### src/rtl/periph_bus_arbiter.sv
// periph_bus_arbiter: shares one peripheral request/DV port between requesters A and B.
// Round-robin grant, one transaction in flight, winner's write/address/data latched at grant.
// Optional feature macro PERIPH_TIMEOUT_EN: bounds WAIT to TIMEOUT_CYCLES cycles and forces an
// all-ones completion plus a sticky o_timeout flag when the peripheral stays silent.

module periph_bus_arbiter #(
  parameter int unsigned ADDR_W         = 12,
  parameter int unsigned DATA_W         = 8,
  parameter int unsigned TIMEOUT_CYCLES = 15
) (
  input  logic              i_clk,
  input  logic              i_rst_n,
  // requester A
  input  logic              i_a_request,
  input  logic              i_a_write,
  input  logic [ADDR_W-1:0] i_a_address,
  input  logic [DATA_W-1:0] i_a_data,
  output logic [DATA_W-1:0] o_a_data,
  output logic              o_a_data_DV,
  // requester B
  input  logic              i_b_request,
  input  logic              i_b_write,
  input  logic [ADDR_W-1:0] i_b_address,
  input  logic [DATA_W-1:0] i_b_data,
  output logic [DATA_W-1:0] o_b_data,
  output logic              o_b_data_DV,
  // peripheral side
  output logic              o_p_request,
  output logic              o_p_write,
  output logic [ADDR_W-1:0] o_p_address,
  output logic [DATA_W-1:0] o_p_data,
  input  logic [DATA_W-1:0] i_p_data,
  input  logic              i_p_data_DV,
  output logic              o_timeout
);

  if (TIMEOUT_CYCLES < 1) begin : g_bad_timeout
    $error("TIMEOUT_CYCLES must be at least 1");
  end

  typedef enum logic [1:0] {StIdle, StIssue, StWait, StDone} state_e;

  state_e              state_q, state_d;
  // 1 = B. The last grant is also the owner of the transaction in flight.
  logic                last_q, last_d;
  logic                p_write_q, p_write_d;
  logic [ADDR_W-1:0]   p_address_q, p_address_d;
  logic [DATA_W-1:0]   p_data_q, p_data_d;
  logic [DATA_W-1:0]   a_data_q, a_data_d;
  logic [DATA_W-1:0]   b_data_q, b_data_d;
  logic                complete;
  logic [DATA_W-1:0]   comp_data;
  logic                expired;

`ifdef PERIPH_TIMEOUT_EN
  localparam int unsigned      CntW    = $clog2(TIMEOUT_CYCLES + 1);
  localparam logic [CntW-1:0]  CntLast = CntW'(TIMEOUT_CYCLES - 1);

  logic [CntW-1:0] cnt_q, cnt_d;
  logic            timeout_q, timeout_d;

  // Last WAIT cycle of the budget; a DV in that same cycle still takes priority.
  assign expired = (state_q == StWait) && (cnt_q == CntLast);

  // Count WAIT cycles; flag is sticky until reset.
  always_comb begin
    cnt_d     = (state_q == StWait) ? cnt_q + 1'b1 : '0;
    timeout_d = timeout_q | (expired && !i_p_data_DV);
  end

  // Timeout counter and sticky flag.
  always_ff @(posedge i_clk or negedge i_rst_n) begin
    if (!i_rst_n) begin
      cnt_q     <= '0;
      timeout_q <= 1'b0;
    end else begin
      cnt_q     <= cnt_d;
      timeout_q <= timeout_d;
    end
  end

  assign o_timeout = timeout_q;
`else
  assign expired   = 1'b0;
  assign o_timeout = 1'b0;
`endif

  // Next-state: arbitration in IDLE, completion capture in WAIT.
  always_comb begin
    state_d     = state_q;
    last_d      = last_q;
    p_write_d   = p_write_q;
    p_address_d = p_address_q;
    p_data_d    = p_data_q;
    a_data_d    = a_data_q;
    b_data_d    = b_data_q;
    complete    = 1'b0;
    comp_data   = i_p_data;
    case (state_q)
      StIdle: begin
        if (i_a_request || i_b_request) begin
          last_d      = (i_a_request && i_b_request) ? ~last_q : i_b_request;
          p_write_d   = last_d ? i_b_write   : i_a_write;
          p_address_d = last_d ? i_b_address : i_a_address;
          p_data_d    = last_d ? i_b_data    : i_a_data;
          state_d     = StIssue;
        end
      end
      // A DV arriving alongside the request pulse is not a response to it.
      StIssue: state_d = StWait;
      StWait: begin
        if (i_p_data_DV) begin
          complete = 1'b1;
        end else if (expired) begin
          complete  = 1'b1;
          comp_data = '1;
        end
      end
      StDone:  state_d = StIdle;
      default: state_d = StIdle;
    endcase
    if (complete) begin
      state_d = StDone;
      if (last_q) b_data_d = comp_data;
      else        a_data_d = comp_data;
    end
  end

  // State, grant history and latched transaction registers.
  always_ff @(posedge i_clk or negedge i_rst_n) begin
    if (!i_rst_n) begin
      state_q     <= StIdle;
      last_q      <= 1'b1;
      p_write_q   <= 1'b0;
      p_address_q <= '0;
      p_data_q    <= '0;
      a_data_q    <= '0;
      b_data_q    <= '0;
    end else begin
      state_q     <= state_d;
      last_q      <= last_d;
      p_write_q   <= p_write_d;
      p_address_q <= p_address_d;
      p_data_q    <= p_data_d;
      a_data_q    <= a_data_d;
      b_data_q    <= b_data_d;
    end
  end

  assign o_p_request = (state_q == StIssue);
  assign o_p_write   = p_write_q;
  assign o_p_address = p_address_q;
  assign o_p_data    = p_data_q;
  assign o_a_data    = a_data_q;
  assign o_b_data    = b_data_q;
  assign o_a_data_DV = (state_q == StDone) && !last_q;
  assign o_b_data_DV = (state_q == StDone) && last_q;

endmodule

### config.mk
export PLATFORM = asap7
export DESIGN_NAME = periph_bus_arbiter
export DESIGN_NICKNAME = d
export VERILOG_FILES = /design/src/rtl/periph_bus_arbiter.sv
export SDC_FILE = /design/constraint.sdc
export NUM_CORES = 1
export LEC_CHECK = 0
export CAP_MARGIN = 5
export CORE_MARGIN = 0.75
export CORE_UTILIZATION = 60
export CORNER = TC
export CTS_CLUSTER_DIAMETER = 15
export DETAILED_ROUTE_END_ITERATION = 10
export DONT_BUFFER_PORTS = 1
export PLACE_DENSITY = 0.78
export SLEW_MARGIN = 15
export SYNTH_ARGS = -nofsm -noshare
export SYNTH_HDL_FRONTEND = slang
export SYNTH_SLANG_ARGS = --single-unit
### constraint.sdc
# times in ps, capacitances in fF
create_clock -name i_clk -period 255 [get_ports i_clk]
set_input_delay 38.25 -clock i_clk [delete_from_list [all_inputs] [get_ports i_clk]]
set_output_delay 38.25 -clock i_clk [all_outputs]
set_load 0.5 [all_outputs]
==> results of run 1 <==
-- worst paths after layout --
check / to / depth (start not counted)
worst max-delay path: o_p_write$_DFFE_PN0P_ / 6
worst min-delay path: o_p_address[3]$_DFFE_PN0P_ / 3
worst max register to register: o_p_write$_DFFE_PN0P_ / 6
worst min register to register: state_q[0]$_DFFE_PN0P_ / 1
max in group asynchronous: last_q$_DFFE_PN1P_ / 1
min in group asynchronous: o_p_data[7]$_DFFE_PN0P_ / 1
-- flip-flops by register name, indices dropped and copies added, names as in the netlist --
signal       flops
last_q           1
o_a_data         8
o_p_address     12
o_p_data         8
o_p_write        1
state_q          2
o_b_data         8
-- per-layer routing --
layer  share of wire  global-route usage  wire, um
M5             0.074              0.0511        44
M4              0.13              0.0519        75
M3              0.50               0.202       295
M6                 0                   0         0
M2              0.30               0.185       178
M7                 0                   0         0
-- worst max-delay path, cell delays in order, from the launching register on --
cell and delay (ps):
DFFASRHQNx1 77, AND2x4 31, OAI21x1 12, BUFx6f 38
AOI21x1 20, AOI22x1 16, BUFx2 22
-- layout make-up --
type | instances | area, um^2 | area share
Inverter | 42 | 1.88 | 0.0486
Multi-Input combinational cell | 110 | 11.8 | 0.304
Timing Repair Buffer | 76 | 5.92 | 0.153
Tie cell | 41 | 1.79 | 0.0463
Tap cell | 52 | 1.52 | 0.0392
Sequential cell | 40 | 15.2 | 0.392
Clock buffer | 7 | 0.642 | 0.0166
-- synthesized netlist by cell type --
master	n	share of area
NAND2x1	23	0.065
AND4x1	2	0.0066
AO21x2	4	0.013
TIEHIx1	1	0.0014
OAI21x1	3	0.011
XOR2x2	1	0.0052
AND2x4	1	0.0047
BUFx12f	4	0.034
INVx3	1	0.0023
NOR2x1	16	0.045
BUFx4f	1	0.0038
AND2x2	1	0.0028
AND3x1	2	0.0056
OA21x2	1	0.0033
AOI22x1	21	0.099
AO21x1	13	0.037
BUFx6f	4	0.019
AOI21x1	21	0.079
BUFx2	5	0.012
OR3x1	1	0.0028
INVx2	1	0.0019
DFFASRHQNx1	40	0.49
INVx1	40	0.056
TIELOx1	1	0.0014
-- cell families after synthesis --
family          count (synthesis)  share of synthesized area
flops                          40                      0.489
simple gates                   46                      0.133
buf+inv                        56                      0.129
other cells                     2                    0.00282
xor+xnor                        1                    0.00517
compound gates                 63                      0.242
-- power by group through the flow --
| stage | Clock (uW) | Combinational, uW | Sequential, uW |
|---|---|---|---|
| after floorplan | 0 | 347 | 406 |
| final | 96.7 | 442 | 404 |
| after CTS | 98.1 | 438 | 404 |
| after detailed placement | 0 | 354 | 410 |
| after global placement | 0 | 347 | 409 |
| after global routing | 103 | 471 | 410 |
-- metrics by stage --
| stage | instance area, um^2 | cells | total power, uW | worst slack, ps | hold slack (ps) |
|---|---|---|---|---|---|
| final | 38.7 | 368 | 942 | 10.3 | 1.55 |
| after global routing | 38.7 | 368 | 984 | 1.61 | 0.746 |
| after CTS | 37.8 | 356 | 939 | 12.4 | 0.299 |
| after detailed placement | 33.2 | 295 | 764 | 29.6 | 17.7 |
| after global placement | 33.2 | 295 | 756 | 33.1 | 17.6 |
| after floorplan | 32.7 | 247 | 753 | 30.4 | 11.6 |
-- repair_timing --
item,4_1_cts,5_1_grt
endpoints found under the hold margin,79,16
setup buffers,0,0
hold buffers,54,12
==> results by group, run 1 <==
Critical path
  – Startpoint Class: flop
  – Worst EP required: 291 ps
  – CP arrival: between 200 and 300 ps
  – CP Launch Point: state_q[1]$_DFFE_PN0P_
  – Kind of critical path: flop to flop
  – Crit Path Max Fanout: 25
  – Crit end category: flop
  – Worst R2R Start: state_q[1]$_DFFE_PN0P_
  – R2R setup slack: approximately 10 ps

Drt
  – Pre-Repair DR Iteration Count: 3
  – # DRC: 0
  – Initial DRC count: 53
  – Post-route ant nets: 0
  – WL per Instance: between 1.5 and 2 um
  – Vias/cell: 5.92
  – Vias: 2,178
  – Detailed Route WL: between 500 and 600 um

Min path
  – HP Class: input pin to flop
  – Hold wc startpoint: i_b_address[3]

Timing
  – Fmax: around 4100 MHz
  – Worst Tran Pin Value: between 150 and 200 ps
  – Slew Limit Fails: 0
  – Final Critical Period: between 200 and 250 ps
  – Sum Neg Setup Slack: 0 ps
  – RSZ-0062 raised after global routing: false
  – Final setup vio count: 0
  – Clock Skew: approximately 5.4 ps
  – Period utilization: 0.959
  – Endpoints failing hold: 0
  – Max transition margin: 0.435

Logic synthesis
  – #FFs+latches synth: 40
  – Synth warn: 1
  – Post-synthesis sequential area ratio: 0.489
  – Avg Cell Area, Syn: 0.149 um^2
  – Post-Synthesis Cell Area: between 30 and 40 um^2
  – Post-Syn Instances: between 200 and 250
  – Cell variety after synth: 24

Final layout
  – Fill cell count: between 200 and 300
  – Post-layout util: 0.767
  – NumNets Final: roughly 370
  – Share of layout cells above drive strength 1: 0.294
  – Area Overhead vs Synth: 24.7%
  – Commonest non-fill, non-tap cell in the layout: BUFx2
  – Most frequent cells in the layout: 72 x BUFx2, 40 x INVx1, 40 x DFFASRHQNx1, 40 x TIEHIx1, 23 x NAND2x1
  – Diode count: 0

Clock tree
  – Root buffer selected by CTS: BUFx2
  – Clock sink total: 40
  – Clk Latency, worst-skew pair: roughly 53 ps
  – H-tree Lvls: 2
  – CTS buffer count: 5
  – Clock buffer depth: 2
  – Clk slew on worst S/H paths: 37 ps
  – Post-cts resize count: 0
  – CTS tree: done

Power and ir drop
  – Share of power burned in registers: 0.428
  – Sw Pwr: 353 uW
  – Sw Share: 0.374
  – Clk pwr share: 0.103
  – Comb pwr share: 0.469
  – Pleak: 0.0234 uW
  – Pwr/cell area: 24,400 nW/um^2
  – Max VDD drop: 5.54 mV
  – Internal Power: between 500 and 600 uW

Floorplanning
  – Core Region: slightly above 50 um^2
  – Rows: 26
  – I/O pin total: 96
  – Full die area: 75.5 um^2
  – Die X: 8.69 um
  – Die Y: approximately 8.7 um
  – Starting Density: 0.615

Global routing
  – Total grt overflow: 0
  – Total Routing Usage GR: 0.0995
  – Pin count of the biggest net entering global routing: between 40 and 50
  – First-pass GRT wire length: slightly below 1000 um
  – Vias in the first global route: 2,260

Place
  – PortBufs: 0
  – Post-DP HPWL: 417 um
  – Final Wtd Congestion: 0.534

Job
  – Max_cap viols: 0

Run status
  – Status: finished, final reports clean
Note: power is estimated with default switching activity, not from simulation.
==> run 2: changes to the inputs <==
--- a/config.mk
+++ b/config.mk
@@ -6,13 +6,15 @@
 export NUM_CORES = 1
 export LEC_CHECK = 0
 export CAP_MARGIN = 5
+export CELL_PAD_IN_SITES_DETAIL_PLACEMENT = 0
+export CELL_PAD_IN_SITES_GLOBAL_PLACEMENT = 1
 export CORE_MARGIN = 0.75
-export CORE_UTILIZATION = 60
+export CORE_UTILIZATION = 48
 export CORNER = TC
 export CTS_CLUSTER_DIAMETER = 15
 export DETAILED_ROUTE_END_ITERATION = 10
 export DONT_BUFFER_PORTS = 1
-export PLACE_DENSITY = 0.78
+export PLACE_DENSITY_LB_ADDON = 0.1
 export SLEW_MARGIN = 15
 export SYNTH_ARGS = -nofsm -noshare
 export SYNTH_HDL_FRONTEND = slang
==> results by group, run 2 (synthesis results as in run 1) <==
Floorplanning
  – Full die area: 91.0 um^2 (+20%)
  – Core Region: 62.6 um^2 (+24%)
  – Die X: 9.54 um (+9.8%)
  – Starting Density: 0.496 (-0.120)
  – I/O pin total: 96 (unchanged)
  – Rows: 29 (+12%)
  – Die Y: 9.54 um (+9.8%)

Drt
  – Vias/cell: 5.98 (+1.0%)
  – WL per Instance: 1.63 um (+0.91%)
  – Initial DRC count: 41 (-23%)
  – Vias: 2,206 (+1.3%)
  – # DRC: 0 (unchanged)
  – Post-route ant nets: 0 (unchanged)
  – Pre-Repair DR Iteration Count: 4 (+1)
  – Detailed Route WL: 600 um (+1.2%)

Clock tree
  – H-tree Lvls: 2 (unchanged)
  – Post-cts resize count: 0 (unchanged)
  – Root buffer selected by CTS: BUFx2
  – Clock sink total: 40 (unchanged)
  – CTS buffer count: 5 (unchanged)
  – Clock buffer depth: 2 (unchanged)
  – Clk Latency, worst-skew pair: 52 ps (about the same)
  – Clk slew on worst S/H paths: 35 ps (about the same)
  – CTS tree: done

Timing
  – Final Critical Period: 244 ps (-1.08 ps)
  – Fmax: 4110 MHz (+0.44%)
  – Endpoints failing hold: 0 (unchanged)
  – Worst Tran Pin Value: 172 ps (-8.83 ps)
  – RSZ-0062 raised after global routing: false
  – Final setup vio count: 0 (unchanged)
  – Hold WS: 3.60 ps (+2.05 ps)
  – Slew Limit Fails: 0 (unchanged)
  – Clock Skew: 4.66 ps (-0.722 ps)
  – Sum Neg Setup Slack: 0 ps (unchanged)
  – Period utilization: 0.955 (-0.00422)
  – Max transition margin: 0.462 (+0.0276)

Critical path
  – Crit-path cells: AND2x4 > OAI21x1 > BUFx3 > AOI21x1 > AOI22x1
  – Crit end category: flop
  – Cell at the slowest stage of the critical path: DFFASRHQNx1
  – Kind of critical path: flop to flop
  – R2R setup slack: 11 ps (about the same)
  – Crit Path Max Fanout: 17 (-32%)
  – Worst EP required: 288 ps (-3 ps)
  – CP arrival: 277 ps (-5 ps)
  – Startpoint Class: flop
  – Worst Reg-to-Reg Cells: 5 (-1)
  – CP max stage delay: 90 ps (+13 ps)

Final layout
  – Area Overhead vs Synth: 23.7%
  – Diode count: 0 (unchanged)
  – Share of layout cells above drive strength 1: 0.283 (-0.0113)
  – Most frequent cells in the layout: 70 x BUFx2, 40 x INVx1, 40 x DFFASRHQNx1, 40 x TIEHIx1, 23 x NAND2x1
  – NumNets Final: 365 (-1.6%)
  – Commonest non-fill, non-tap cell in the layout: BUFx2
  – Max reg flops: 12 (unchanged)

Power and ir drop
  – Max VDD drop: 6.12 mV (+10%)
  – Pleak: 0.0227 uW (-2.9%)
  – Pwr/cell area: 22,800 nW/um^2 (-6.4%)
  – Power consumption: 875 uW (-7.2%)

Place
  – Final Wtd Congestion: 0.535 (+0.19%)
  – PortBufs: 0 (unchanged)
  – Post-DP HPWL: 422 um (+1.3%)

Min path
  – HP Class: input pin to flop
  – Hold Crit Depth: 3 (unchanged)

Global routing
  – Total Routing Usage GR: 0.0847 (-0.0148)
  – Vias in the first global route: 2,257 (-0.13%)
  – First-pass GRT wire length: 977 um (+1.2%)
  – Total grt overflow: 0 (unchanged)
  – Pin count of the biggest net entering global routing: 41 (unchanged)

Run status
  – Status: finished, final reports clean

Job
  – Max_cap viols: 0 (unchanged)
## run 2: cell types whose count changed in the layout (fill, tap and decap cells not counted)
| cell | before | now |
|---|---|---|
| BUFx10 | 1 | 0 |
| BUFx2 | 72 | 70 |
| BUFx6f | 4 | 3 |
| BUFx8 | 0 | 1 |
| BUFx3 | 6 | 4 |
## run 2: report_power, final
group / switching, uW / internal [uW]
Clock: 57.0 / 40.7
Sequential: 79.2 / 327
Combinational: 201 / 169
## run 2: through the flow
| step | setup slack, ps | instance area (um^2) | utilization | instances |
|---|---|---|---|---|
| 2_1_floorplan | 30.4 | 32.7 | - | 247 |
| 3_3_place_gp | 14.2 | 33.0 | 0.527 | 297 |
| 3_5_place_dp | 8.12 | 33.0 | 0.527 | 297 |
| 4_1_cts | 5.66 | 37.6 | 0.600 | 359 |
| 5_1_grt | 1.58 | 38.4 | 0.613 | 369 |
| 6_report | 11.4 | 38.4 | 0.613 | 369 |
## run 2: final cells by class
type | count | area (um^2)
Clock buffer | 8 | 0.685
Fill cell | 347 | 24.2
Inverter | 42 | 1.88
Multi-Input combinational cell | 110 | 11.8
Sequential cell | 40 | 15.2
Tap cell | 58 | 1.69
Tie cell | 41 | 1.79
Timing Repair Buffer | 70 | 5.38
## run 2: worst paths after layout
path,start,endpoint
setup / recovery,state_q[0]$_DFFE_PN0P_,o_p_address[9]$_DFFE_PN0P_
hold / removal,i_a_address[7],o_p_address[7]$_DFFE_PN0P_
setup reg to reg,state_q[0]$_DFFE_PN0P_,o_p_address[9]$_DFFE_PN0P_
hold reg to reg,o_p_address[7]$_DFFE_PN0P_,o_p_address[7]$_DFFE_PN0P_
max in group asynchronous,i_rst_n,last_q$_DFFE_PN1P_
min in group asynchronous,i_rst_n,o_b_data[7]$_DFFE_PN0P_
## run 2: critical path, delay by kind of cell, from the launching register on
family | cells | cell delay (ps)
simple gates | 1 | 34
buf+inv | 1 | 47
flops | 1 | 90
compound gates | 3 | 50
## run 2: timing repair
action | CTS | global route
hold buffers | 54 | 9
endpoints found under the setup margin | 0 | 7
hold endpoints to repair | 79 | 14
setup buffers | 0 | 1
## run 2: layer usage
layer	vias to the layer above	global-route usage	routed length, um
M3	151	0.179	311
M1	819	-	-
M7	-	0	0
M2	1178	0.158	190
M6	0	0	0
M4	58	0.0400	60
M5	0	0.0375	37
